## config.mk

```make
export PLATFORM = ihp-sg13g2
export DESIGN_NAME = gpr_wb_ctrl
export DESIGN_NICKNAME = d
export VERILOG_FILES = /design/src/rtl/gpr_pkg.sv /design/src/rtl/gpr_wb_ld_fifo.sv /design/src/rtl/gpr_wb_ctrl.sv
export SDC_FILE = /design/constraint.sdc
export NUM_CORES = 1
export LEC_CHECK = 0
export BUFFER_PORTS_ARGS = -buffer_cell sg13g2_buf_4
export CORE_ASPECT_RATIO = 1.5
export CORE_UTILIZATION = 50
export CTS_BUF_LIST = sg13g2_buf_4 sg13g2_buf_8
export DETAILED_ROUTE_END_ITERATION = 12
export PLACE_DENSITY = 0.78
export SKIP_LAST_GASP = 1
export SYNTH_ARGS = -nofsm -noshare
export SYNTH_HDL_FRONTEND = slang
export SYNTH_HIERARCHICAL = 1
export SYNTH_SLANG_ARGS = --single-unit
```

## constraint.sdc

```tcl
create_clock -name wb_clk -period 3.1 [get_ports wb_clk]
set_input_delay 0.465 -clock wb_clk [delete_from_list [all_inputs] [get_ports wb_clk]]
set_output_delay 0.465 -clock wb_clk [all_outputs]
set_load 0.01 [all_outputs]
```

## src/rtl/gpr_pkg.sv

```systemverilog
// Shared writeback types and default widths for the GPR writeback controller.
package gpr_pkg;

  localparam int DATA_WIDTH     = 32;
  localparam int GPR_ADDR_WIDTH = 5;
  localparam int LD_BUF_DEPTH   = 2;

  localparam logic [GPR_ADDR_WIDTH-1:0] GPR_X0 = '0;

  typedef struct packed {
    logic                      valid;
    logic [GPR_ADDR_WIDTH-1:0] rd;
    logic [DATA_WIDTH-1:0]     data;
  } wb_entry_t;

endpackage

```

## src/rtl/gpr_wb_ld_fifo.sv

```systemverilog
// Circular load-return queue with rd-match squash and youngest-entry lookup; 1-cycle push-to-head.
// Caller must not push when full; squashed entries keep their slot until popped.
module gpr_wb_ld_fifo import gpr_pkg::*; #(
  parameter int DATA_WIDTH     = 32,
  parameter int GPR_ADDR_WIDTH = 5,
  parameter int LD_BUF_DEPTH   = 2,
  localparam int PTR_W         = $clog2(LD_BUF_DEPTH),
  localparam int CNT_W         = PTR_W + 1
) (
  input  logic                      clk,
  input  logic                      rst_n,
  input  logic                      push,
  input  logic [GPR_ADDR_WIDTH-1:0] push_rd,
  input  logic [DATA_WIDTH-1:0]     push_data,
  input  logic                      pop,
  input  logic                      squash_en,
  input  logic [GPR_ADDR_WIDTH-1:0] squash_rd,
  output logic                      head_vld,
  output logic [GPR_ADDR_WIDTH-1:0] head_rd,
  output logic [DATA_WIDTH-1:0]     head_data,
  output logic [CNT_W-1:0]          count,
  input  logic [GPR_ADDR_WIDTH-1:0] rs1,
  input  logic [GPR_ADDR_WIDTH-1:0] rs2,
  output logic                      q_rs1_hit,
  output logic [DATA_WIDTH-1:0]     q_rs1_data,
  output logic                      q_rs2_hit,
  output logic [DATA_WIDTH-1:0]     q_rs2_data
);

  logic [LD_BUF_DEPTH-1:0]   ent_vld;
  logic [GPR_ADDR_WIDTH-1:0] ent_rd   [LD_BUF_DEPTH];
  logic [DATA_WIDTH-1:0]     ent_data [LD_BUF_DEPTH];
  logic [PTR_W-1:0]          rd_ptr;
  logic [PTR_W-1:0]          wr_ptr;

  assign head_vld  = ent_vld[rd_ptr];
  assign head_rd   = ent_rd[rd_ptr];
  assign head_data = ent_data[rd_ptr];

  always_ff @(posedge clk or negedge rst_n) begin
    if (!rst_n) begin
      rd_ptr  <= '0;
      wr_ptr  <= '0;
      count   <= '0;
      ent_vld <= '0;
      for (int i = 0; i < LD_BUF_DEPTH; i++) begin
        ent_rd[i]   <= '0;
        ent_data[i] <= '0;
      end
    end else begin
      // Squash only touches entries already queued; a same-cycle push is younger.
      for (int i = 0; i < LD_BUF_DEPTH; i++) begin
        if (squash_en && ent_vld[i] && (ent_rd[i] == squash_rd)) ent_vld[i] <= 1'b0;
      end
      if (pop) begin
        ent_vld[rd_ptr] <= 1'b0;
        rd_ptr          <= rd_ptr + 1'b1;
      end
      if (push) begin
        ent_vld[wr_ptr]  <= 1'b1;
        ent_rd[wr_ptr]   <= push_rd;
        ent_data[wr_ptr] <= push_data;
        wr_ptr           <= wr_ptr + 1'b1;
      end
      count <= count + CNT_W'(push) - CNT_W'(pop);
    end
  end

`ifdef GPR_WB_FWD_EN
  logic [LD_BUF_DEPTH-1:0] rs1_match;
  logic [LD_BUF_DEPTH-1:0] rs2_match;

  always_comb begin
    rs1_match = '0;
    rs2_match = '0;
    for (int i = 0; i < LD_BUF_DEPTH; i++) begin
      rs1_match[i] = ent_vld[i] && (ent_rd[i] == rs1);
      rs2_match[i] = ent_vld[i] && (ent_rd[i] == rs2);
    end
  end

  // Scan oldest to youngest so the last match seen is the youngest.
  always_comb begin
    q_rs1_hit  = 1'b0;
    q_rs1_data = '0;
    q_rs2_hit  = 1'b0;
    q_rs2_data = '0;
    for (int k = 0; k < LD_BUF_DEPTH; k++) begin
      if (rs1_match[rd_ptr + PTR_W'(k)]) begin
        q_rs1_hit  = 1'b1;
        q_rs1_data = ent_data[rd_ptr + PTR_W'(k)];
      end
      if (rs2_match[rd_ptr + PTR_W'(k)]) begin
        q_rs2_hit  = 1'b1;
        q_rs2_data = ent_data[rd_ptr + PTR_W'(k)];
      end
    end
  end
`else
  logic unused_lookup;
  assign unused_lookup = ^{rs1, rs2};
  assign q_rs1_hit  = 1'b0;
  assign q_rs1_data = '0;
  assign q_rs2_hit  = 1'b0;
  assign q_rs2_data = '0;
`endif

endmodule

```

## src/rtl/gpr_wb_ctrl.sv

```systemverilog
// Register-file writeback arbiter (ALU over queued loads), 1-cycle registered write stage; only loads see backpressure via ld_ready.
// GPR_WB_FWD_EN enables rs1/rs2 forwarding from the queue and write stage; otherwise forwarding outputs are tied to 0.
module gpr_wb_ctrl import gpr_pkg::*; #(
  parameter int DATA_WIDTH     = 32,
  parameter int GPR_ADDR_WIDTH = 5,
  parameter int LD_BUF_DEPTH   = 2,
  localparam int CNT_W         = $clog2(LD_BUF_DEPTH) + 1
) (
  input  logic                      wb_clk,
  input  logic                      wb_rst_n,
  input  logic                      alu_valid,
  input  logic [GPR_ADDR_WIDTH-1:0] alu_rd,
  input  logic [DATA_WIDTH-1:0]     alu_data,
  input  logic                      ld_valid,
  output logic                      ld_ready,
  input  logic [GPR_ADDR_WIDTH-1:0] ld_rd,
  input  logic [DATA_WIDTH-1:0]     ld_data,
  output logic                      wr_data_en,
  output logic [GPR_ADDR_WIDTH-1:0] rd,
  output logic [DATA_WIDTH-1:0]     wr_data,
  input  logic [GPR_ADDR_WIDTH-1:0] rs1,
  input  logic [GPR_ADDR_WIDTH-1:0] rs2,
  output logic                      fwd_rs1_hit,
  output logic [DATA_WIDTH-1:0]     fwd_rs1_data,
  output logic                      fwd_rs2_hit,
  output logic [DATA_WIDTH-1:0]     fwd_rs2_data,
  output logic [CNT_W-1:0]          ld_buf_count
);

  logic                      alu_sel;
  logic                      ld_keep;
  logic                      q_empty;
  logic                      q_full;
  logic                      q_pop;
  logic                      q_push;
  logic                      ld_bypass;
  logic                      head_vld;
  logic [GPR_ADDR_WIDTH-1:0] head_rd;
  logic [DATA_WIDTH-1:0]     head_data;
  logic                      q_rs1_hit;
  logic [DATA_WIDTH-1:0]     q_rs1_data;
  logic                      q_rs2_hit;
  logic [DATA_WIDTH-1:0]     q_rs2_data;
  logic                      nxt_en;
  logic [GPR_ADDR_WIDTH-1:0] nxt_rd;
  logic [DATA_WIDTH-1:0]     nxt_data;

  assign q_empty  = (ld_buf_count == '0);
  assign q_full   = (ld_buf_count == CNT_W'(LD_BUF_DEPTH));
  assign ld_ready = !q_full && wb_rst_n;

  assign alu_sel   = alu_valid && (alu_rd != GPR_X0);
  assign ld_keep   = ld_valid && ld_ready && (ld_rd != GPR_X0);
  assign q_pop     = !alu_sel && !q_empty;
  assign ld_bypass = ld_keep && !alu_sel && q_empty;
  assign q_push    = ld_keep && !ld_bypass;

  gpr_wb_ld_fifo #(
    .DATA_WIDTH     (DATA_WIDTH),
    .GPR_ADDR_WIDTH (GPR_ADDR_WIDTH),
    .LD_BUF_DEPTH   (LD_BUF_DEPTH)
  ) u_ld_fifo (
    .clk        (wb_clk),
    .rst_n      (wb_rst_n),
    .push       (q_push),
    .push_rd    (ld_rd),
    .push_data  (ld_data),
    .pop        (q_pop),
    .squash_en  (alu_sel),
    .squash_rd  (alu_rd),
    .head_vld   (head_vld),
    .head_rd    (head_rd),
    .head_data  (head_data),
    .count      (ld_buf_count),
    .rs1        (rs1),
    .rs2        (rs2),
    .q_rs1_hit  (q_rs1_hit),
    .q_rs1_data (q_rs1_data),
    .q_rs2_hit  (q_rs2_hit),
    .q_rs2_data (q_rs2_data)
  );

  // A popped squashed entry burns the drain slot without writing.
  always_comb begin
    nxt_en   = 1'b0;
    nxt_rd   = '0;
    nxt_data = '0;
    if (alu_sel) begin
      nxt_en   = 1'b1;
      nxt_rd   = alu_rd;
      nxt_data = alu_data;
    end else if (q_pop) begin
      if (head_vld) begin
        nxt_en   = 1'b1;
        nxt_rd   = head_rd;
        nxt_data = head_data;
      end
    end else if (ld_bypass) begin
      nxt_en   = 1'b1;
      nxt_rd   = ld_rd;
      nxt_data = ld_data;
    end
  end

  always_ff @(posedge wb_clk or negedge wb_rst_n) begin
    if (!wb_rst_n) begin
      wr_data_en <= 1'b0;
      rd         <= '0;
      wr_data    <= '0;
    end else begin
      wr_data_en <= nxt_en;
      rd         <= nxt_rd;
      wr_data    <= nxt_data;
    end
  end

`ifdef GPR_WB_FWD_EN
  logic wb_rs1_hit;
  logic wb_rs2_hit;

  assign wb_rs1_hit = wr_data_en && (rd == rs1);
  assign wb_rs2_hit = wr_data_en && (rd == rs2);

  always_comb begin
    fwd_rs1_hit  = 1'b0;
    fwd_rs1_data = '0;
    fwd_rs2_hit  = 1'b0;
    fwd_rs2_data = '0;
    if (rs1 != GPR_X0) begin
      if (q_rs1_hit) begin
        fwd_rs1_hit  = 1'b1;
        fwd_rs1_data = q_rs1_data;
      end else if (wb_rs1_hit) begin
        fwd_rs1_hit  = 1'b1;
        fwd_rs1_data = wr_data;
      end
    end
    if (rs2 != GPR_X0) begin
      if (q_rs2_hit) begin
        fwd_rs2_hit  = 1'b1;
        fwd_rs2_data = q_rs2_data;
      end else if (wb_rs2_hit) begin
        fwd_rs2_hit  = 1'b1;
        fwd_rs2_data = wr_data;
      end
    end
  end
`else
  logic unused_fwd;
  assign unused_fwd   = ^{q_rs1_hit, q_rs1_data, q_rs2_hit, q_rs2_data};
  assign fwd_rs1_hit  = 1'b0;
  assign fwd_rs1_data = '0;
  assign fwd_rs2_hit  = 1'b0;
  assign fwd_rs2_data = '0;
`endif

endmodule

```

==> results_dict.tcl, run 1 <==
set metrics [dict create \
    status "finished with violations" \
    violations "max-fanout violations" \
    cts_buffers 49 \
    grt_antenna_before_repair 0 \
    metal3WireLength_um 9435 \
    grt_use_metal3_pct 13.46 \
    switching_share_pct 21.44 \
    netlist_instances 520 \
    syn_to_final_growth_pct 28.43 \
    cts_setup_buffers 0 \
    grt_max_degree 17 \
    critPathKind "reg -> reg" \
    start_util_pct 51.25 \
    wl_per_cell_um 30.36 \
    path_buf_inv 2 \
    relSlewSlack_pct 86.79 \
    setup_tns_ns 0 \
    final_core_util_pct 65.82 \
    critPathMostFrequentCell "buf_1" \
    tap_cells 0 \
    clockPowerShare_pct 27.0 \
    antenna_cells 0 \
    finalHoldViolCount 0 \
    setup_violations 0 \
    finalMaxSlewViolations 0 \
    clk_pin_slew_ns 0.02 \
    intPower_mw 4.925 \
    cts_resized 0 \
    die_area_um2 32530 \
    hold_path_class "reg -> reg" \
    timing.fmax_mhz 514.0 \
    drt-initial-drc-count 283 \
    grt_use_metal2_pct 25.12 \
    syn_avg_cell_area_um2 20.15 \
    ctsRootBufferMaster "buf_8" \
    seqPwrFrac_pct 50.5 \
    fp.dieW_um 153.2 \
    leakage_nw 557.8 \
    num_rows 46 \
    wl_metal2_um 12190 \
    grt_pass1_vias 4670 \
    worstPathMaxFanout 7 \
    via_per_inst 6.033 \
    ir_worst_vdd_mv 12.22 \
    min_period_over_period_pct 62.75 \
    critPathMaxStageDelay_ns 0.30 \
    slowest_stage "nor2b_2" \
    syn_area_um2 10480 \
    htree_levels 5 \
    worstPathRequired_ns 3.28 \
    cp_top_family "simple AND/OR/NAND/NOR gates" \
    ant_nets 0 \
    wl_metal4_um 463 \
    switching_power_mw 1.344 \
    layout-drive-gt1-share_pct 23.90 \
    grt.total_usage_pct 9.282 \
    dp_slack_ns 0.9505 \
    busiest_layer "Metal2" \
    power_frac_comb_pct 22.5 \
    clock_latency_ns 0.30 \
    gr-total-overflow 0 \
    crit_path_end_kind "register" \
    cts_tree "done" \
    cp.arrival_ns 2.12 \
    layout_min_cycle_time_ns 1.945 \
    dp_hpwl_um 17100 \
    path_cells "nand2b_1 -> and2_1 -> nand3_1 -> a21oi_1 -> nor2b_2 -> buf_1 -> buf_1 -> mux2_1" \
    core_area_um2 20450 \
    grt_setup_unrepaired "false" \
    place_congestion 0.6001 \
    clk_path_buf_depth 3 \
    yosysWarnings 4 \
    use_metal4_pct 0 \
    worst_pin_slew_ns 0.3313 \
    power_density_nw_per_um2 465.8 \
    first_pass_iters 5 \
    drv_cap 0 \
    port_buffers 118 \
    die_h_um 212.3 \
    drv_fanout 1 \
    clkSinkCount 118 \
    skew_ns 0.005689 \
    nets 808 \
    drcViolationCount 0 \
    grt_pass1_wl_um 33800 \
    boundaryPins 195 \
    wl_um 22100 \
    dr_total_vias 4392 \
    startpoint_type "register" \
    cts_hold_buffers 0 \
    setup_ws_ns 1.155 \
]
[registers in the layout (all words and copies together) (netlist names)]
| name | count |
|---|---|
| rd | 5 |
| u_ld_fifo/count | 2 |
| u_ld_fifo/ent_data | 64 |
| u_ld_fifo/ent_rd | 10 |
| u_ld_fifo/ent_vld | 2 |
| u_ld_fifo/rd_ptr | 1 |
| u_ld_fifo/wr_ptr | 1 |
| wr_data | 32 |
| wr_data_en | 1 |
[metal layers]
metal	vias to the layer above	part of all wire (%)
Metal3	104	43
Metal1	2189	-
Metal2	2093	55
Metal5	-	0.063
Metal4	6	2.1
[power groups by stage]
| stage | combinational [mW] | sequential [mW] | clock, mW |
|---|---|---|---|
| after floorplan | 0.988 | 3.11 | 0 |
| after global placement | 1.36 | 3.14 | 0 |
| after detailed placement | 1.39 | 3.17 | 0 |
| after CTS | 1.41 | 3.16 | 1.70 |
| after global routing | 1.52 | 3.21 | 1.78 |
| final | 1.41 | 3.16 | 1.69 |
[worst paths after layout]
path	startpoint	to	slack, ns	cells past startpoint
max	u_ld_fifo/count[0]	u_ld_fifo/ent_rd[7]	1.15	8
max reg2reg	u_ld_fifo/count[0]	u_ld_fifo/ent_rd[7]	1.15	8
max in group asynchronous	wb_rst_n	u_ld_fifo/ent_data[6]	1.32	7
min	u_ld_fifo/wr_ptr	u_ld_fifo/wr_ptr	0.30	1
min reg2reg	u_ld_fifo/wr_ptr	u_ld_fifo/wr_ptr	0.30	1
min in group asynchronous	wb_rst_n	wr_data[27]	0.60	2
[area by class of cell]
cell class                      count  area [um^2]
Fill cell                         906         6989
Sequential cell                   118         5781
Multi-Input combinational cell    267         3611
Timing Repair Buffer              182         2177
Clock buffer                       49         1156
Tie cell                           66        479.0
Inverter                           36        201.4
Clock inverter                     10        54.43
[stage by stage]
step                      cell area, um^2  cells  power (mW)  hold WS, ns
after detailed placement            12250    669       4.570       0.2990
final                               13460    728       6.270       0.3039
after floorplan                     10950    585       4.100       0.2776
after CTS                           13460    728       6.279       0.3086
after global placement              12250    669       4.505       0.2897
after global routing                13460    728       6.513       0.3169
[layout by cell type, fill, tap and decap left out, drive strengths merged]
cell type / n
nand2: 9
nor3: 1
nor4: 4
and2: 1
buf: 231
mux2: 112
nor2: 3
nand2b: 3
xnor2: 4
inv: 46
a22oi: 39
a21oi: 36
nor2b: 3
and3: 2
nand3: 33
tielo: 66
o21ai: 5
dfrbpq: 118
a21o: 1
xor2: 11
[worst reg2reg max path: cells and delay by family (launching register included)]
family	cells	stage delay, ns
simple gates	4	0.63
buf+inv	2	0.49
flops	1	0.26
compound gates	1	0.25
mux	1	0.21
No activity file was read; power rests on OpenSTA's default activity.
==> run 2: changes to the inputs <==
==> constraint.sdc (replaced) <==
create_clock -name wb_clk -period 2 [get_ports wb_clk]
set_input_delay 0.3 -clock wb_clk [delete_from_list [all_inputs] [get_ports wb_clk]]
set_output_delay 0.3 -clock wb_clk [all_outputs]
set_load 0.01 [all_outputs]
==> results_dict.tcl, run 2 (synthesis gave the netlist of run 1 again) <==
set metrics [dict create \
    status "finished with violations" \
    violations "max-fanout violations" \
    drv_cap 0 \
    cp.arrival_ns 1.82 \
    critPathMostFrequentCell "buf_1" \
    nets 810 \
    cts_buffers 49 \
    grt_pass1_wl_um 32820 \
    worstPathRequired_ns 2.17 \
    cts_tree "done" \
    die_h_um 212.3 \
    crit_path_end_kind "register" \
    worst_pin_slew_ns 0.3421 \
    place_area_um2 12260 \
    htree_levels 5 \
    worstPathMaxFanout 7 \
    num_rows 46 \
    ctsRootBufferMaster "buf_8" \
    wl_per_cell_um 29.51 \
    finalMaxSlewViolations 0 \
    grt_setup_unrepaired "false" \
    relSlewSlack_pct 86.35 \
    top_register "u_ld_fifo/ent_data" \
    antenna_cells 0 \
    slowest_stage "dfrbpq_1" \
    core_area_um2 20450 \
    tap_cells 0 \
    clock_latency_ns 0.30 \
    dp_hpwl_um 16710 \
    skew_ns 0.007640 \
    grt_max_degree 17 \
    dp_slack_ns 0.2521 \
    p_total_mw 9.696 \
    critPathKind "reg -> reg" \
    wl_um 21540 \
    timing.fmax_mhz 606.4 \
    hold_path_class "in -> reg" \
    layout_min_cycle_time_ns 1.649 \
    power_density_nw_per_um2 719.6 \
    final_area_um2 13470 \
    finalHoldViolCount 0 \
    via_per_inst 5.785 \
    ir_worst_vdd_mv 8.107 \
    critPathMaxStageDelay_ns 0.25 \
    min_period_over_period_pct 82.45 \
    die_area_um2 32530 \
    cts_hold_buffers 0 \
    startpoint_type "register" \
    final_core_util_pct 65.89 \
    setup_violations 0 \
    cts_setup_buffers 0 \
    place_congestion 0.6001 \
    first_pass_iters 4 \
    grt_antenna_before_repair 0 \
    boundaryPins 195 \
    port_buffers 118 \
    min_path_cells 3 \
    drv_fanout 1 \
    setup_ws_ns 0.3510 \
    drcViolationCount 0 \
    worst_r2r_path_depth 8 \
    layout-drive-gt1-share_pct 23.84 \
    largest_reg_flops 64 \
    gr-total-overflow 0 \
    fp.dieW_um 153.2 \
    syn_to_final_growth_pct 28.57 \
    hold_ws_ns 0.1708 \
    clkSinkCount 118 \
    clk_path_buf_depth 3 \
    largest_registers "u_ld_fifo/ent_data: 64 flops, wr_data: 32 flops, u_ld_fifo/ent_rd: 10 flops" \
    drt-initial-drc-count 236 \
    stdcell_count 730 \
    start_util_pct 51.25 \
    path_cells "nand2b_1 -> and2_1 -> nand3_1 -> a21oi_1 -> nor2b_2 -> buf_1 -> buf_1 -> mux2_1" \
    layout_common_cells "118 x buf_4, 118 x dfrbpq_1, 112 x mux2_1, 66 x tielo, 66 x buf_1" \
    ant_nets 0 \
    setup_tns_ns 0 \
    dp.cells 671 \
    dr_total_vias 4223 \
    grt_pass1_vias 4578 \
    grt.total_usage_pct 9.020 \
    cts_resized 0 \
    clk_pin_slew_ns 0.02 \
    leakage_nw 552.1 \
]
run 2: worst max-delay path: cells and delay by family (launching register included):
| kind | cells | cell delay (ns) |
|---|---|---|
| buffers and inverters | 2 | 0.44 |
| multiplexers | 1 | 0.22 |
| flip-flops | 1 | 0.25 |
| AND/OR/NAND/NOR | 4 | 0.51 |
| AO/OA/AOI/OAI | 1 | 0.11 |
run 2: report_power, final:
| part | internal [mW] | switching [mW] |
|---|---|---|
| logic | 1.30 | 0.871 |
| registers | 4.53 | 0.360 |
| clock network | 1.80 | 0.828 |
| total | 7.64 | 2.06 |
run 2: worst paths after layout:
kind / from / slack (ns) / end
max reg2reg: u_ld_fifo/count[0] / 0.35 / u_ld_fifo/ent_data[44]
min reg2reg: u_ld_fifo/wr_ptr / 0.31 / u_ld_fifo/wr_ptr
min: alu_data[30] / 0.17 / wr_data[30]
min in group asynchronous: wb_rst_n / 0.43 / wr_data[30]
max: u_ld_fifo/count[0] / 0.35 / u_ld_fifo/ent_data[44]
max in group asynchronous: wb_rst_n / 0.84 / u_ld_fifo/ent_data[19]
run 2: area by class of cell:
type                            instances  area, um^2
Clock inverter                         10       54.43
Tie cell                               66       479.0
Sequential cell                       118        5781
Fill cell                             925        6975
Inverter                               36       201.4
Clock buffer                           49        1156
Timing Repair Buffer                  184        2192
Multi-Input combinational cell        267        3611
run 2: layer usage:
metal   vias up  wire length (um)  GRT usage (%)
Metal5        -                 7              0
Metal4        3               366        0.08461
Metal3       58              9175          13.36
Metal2     1973             11990          23.95
Metal1     2189                 -              -
==> run 3: changes to the inputs <==
--- a/config.mk
+++ b/config.mk
@@ -7,10 +7,10 @@
 export LEC_CHECK = 0
 export BUFFER_PORTS_ARGS = -buffer_cell sg13g2_buf_4
 export CORE_ASPECT_RATIO = 1.5
-export CORE_UTILIZATION = 50
+export CORE_UTILIZATION = 49
 export CTS_BUF_LIST = sg13g2_buf_4 sg13g2_buf_8
 export DETAILED_ROUTE_END_ITERATION = 12
-export PLACE_DENSITY = 0.78
+export PLACE_DENSITY = 0.8
 export SKIP_LAST_GASP = 1
 export SYNTH_ARGS = -nofsm -noshare
 export SYNTH_HDL_FRONTEND = slang
==> constraint.sdc (replaced) <==
create_clock -name wb_clk -period 1.4 [get_ports wb_clk]
set_input_delay 0.21 -clock wb_clk [delete_from_list [all_inputs] [get_ports wb_clk]]
set_output_delay 0.21 -clock wb_clk [all_outputs]
set_load 0.01 [all_outputs]
==> results_dict.tcl, run 3 (synthesis gave the netlist of run 1 again) <==
set metrics [dict create \
    status "finished with violations" \
    violations "max-fanout violations" \
    clk_pin_slew_ns 0.02 \
    top_register "u_ld_fifo/ent_data" \
    largest_reg_flops 64 \
    grt_setup_unrepaired "true" \
    htree_levels 5 \
    worstPathRequired_ns 1.57 \
    skew_ns 0.006757 \
    syn_to_final_growth_pct 31.96 \
    boundaryPins 195 \
    hold_path_class "in -> reg" \
    fp.dieW_um 154.4 \
    dp_slack_ns -0.06359 \
    min_path_cells 3 \
    metal3WireLength_um 9404 \
    gr-total-overflow 0 \
    ctsRootBufferMaster "buf_8" \
    r2r_slack_ns 0.10 \
    drv_fanout 1 \
    wl_um 21810 \
    layout_common_cells "122 x buf_4, 118 x dfrbpq_1, 112 x mux2_1, 66 x tielo, 60 x buf_8" \
    grt_antenna_before_repair 0 \
    cts_hold_buffers 0 \
    setup_ws_ns 0.1003 \
    die_h_um 214.1 \
    multi_input_area_um2 3616 \
    timing.fmax_mhz 769.4 \
    wl_metal4_um 624 \
    clk_path_buf_depth 3 \
    grt.total_usage_pct 8.913 \
    dp_hpwl_um 16900 \
    largest_registers "u_ld_fifo/ent_data: 64 flops, wr_data: 32 flops, u_ld_fifo/ent_rd: 10 flops" \
    start_util_pct 49.55 \
    via_per_inst 5.768 \
    finalHoldViolCount 0 \
    drcViolationCount 0 \
    hold_start "alu_data[11]" \
    antenna_cells 0 \
    ir_worst_vdd_mv 10.01 \
    crit_path_end_kind "register" \
    worst_r2r_path_depth 8 \
    cp.arrival_ns 1.47 \
    nFillCells 967 \
    drt-initial-drc-count 190 \
    cts_tree "done" \
    wl_metal2_um 11780 \
    clock_latency_ns 0.30 \
    r2r-start "u_ld_fifo/count[0]" \
    layout-drive-gt1-share_pct 26.77 \
    p_total_mw 14.01 \
    startpoint_type "register" \
    grt_max_degree 17 \
    finalMaxSlewViolations 0 \
    layout_min_cycle_time_ns 1.300 \
    place_congestion 0.5753 \
    clkSinkCount 118 \
    tap_cells 0 \
    first_pass_iters 4 \
    leakage_nw 581.9 \
    core_area_um2 21150 \
    drv_cap 0 \
    grt_pass1_wl_um 33160 \
    wl_per_cell_um 29.19 \
    min_to "wr_data[11]" \
    power_density_nw_per_um2 1013 \
    dr_total_vias 4309 \
    critPathKind "reg -> reg" \
    relSlewSlack_pct 90.09 \
    nets 827 \
    min_period_over_period_pct 92.84 \
    r2r-end "u_ld_fifo/ent_data[48]" \
    num_rows 47 \
    grt_pass1_vias 4664 \
    die_area_um2 33060 \
    regArea_um2 5781 \
    port_buffers 118 \
    ant_nets 0 \
    worstPathMaxFanout 8 \
    cts_buffers 49 \
    layout_commonest_cell "buf_4" \
    setup_violations 0 \
    worst_pin_slew_ns 0.2484 \
]
==> run 3: cell types whose count changed in the layout (fill, tap and decap cells not counted), sizes merged <==
cell / change
buf: +17
==> run 3: worst max path at each step <==
stage	startpoint	end	slack, ns	depth (start not counted)
after CTS	u_ld_fifo/count[0]	u_ld_fifo/ent_data[48]	0.03	8
after floorplan	ld_rd[1]	u_ld_fifo/ent_data[48]	0.05	10
after global placement	wb_rst_n	wr_data[27]	-0.01	5
final	u_ld_fifo/count[0]	u_ld_fifo/ent_data[48]	0.10	8
after global routing	u_ld_fifo/count[0]	u_ld_fifo/ent_data[48]	-0.01	8
after detailed placement	wb_rst_n	wr_data[27]	-0.06	5
==> run 3: where the power goes <==
group          switching, mW  internal [mW]  total (mW)
sequential             0.482           6.47        6.96
combinational           1.32           2.00        3.31
clock                   1.17           2.57        3.74
total                   2.96           11.0        14.0
==> run 3: timing repair <==
item | 4_1_cts | 5_1_grt
resized for setup | 0 | 3
setup buffers | 0 | 4
setup endpoints to repair | 0 | 30
==> run 3: worst max-delay path, cell delays in order (launching register included) <==
cell and delay [ns]:
dfrbpq_1 0.17, nand2b_1 0.06, and2_1 0.10, nand3_1 0.09, a21oi_2 0.11, nor2b_2 0.21, buf_8 0.12, buf_4 0.12
mux2_1 0.19
==> run 3: stage by stage <==
| stage | hold WS (ns) | TNS, ns | instances | utilization [%] | cell area, um^2 |
|---|---|---|---|---|---|
| finish | 0.08824 | 0 | 747 | 65.39 | 13830 |
| detailed placement | 0.2986 | -0.8716 | 685 | 59.47 | 12580 |
| floorplan | 0.2775 | 0 | 585 | - | 10960 |
| global placement | 0.2900 | -0.08639 | 685 | 59.47 | 12580 |
| CTS | 0.07018 | 0 | 744 | 65.19 | 13790 |
| global route | 0.06649 | -0.06886 | 747 | 65.39 | 13830 |
==> run 3: routing by layer <==
layer   GRT usage [%]  share of wire [%]  vias up
Metal1              -                  -     2223
Metal2          23.28                 54     2002
Metal3          13.44                 43       84
Metal4        0.09693                2.9        0
Metal5              0                  0        -
==> run 3: layout make-up <==
class	instances	share of cell area, %
clock buffer	49	8.357
tie	66	3.464
clock inverter	10	0.3936
multi-input combinational	267	26.15
timing repair buffer	201	18.38
sequential	118	41.80
inverter	36	1.456
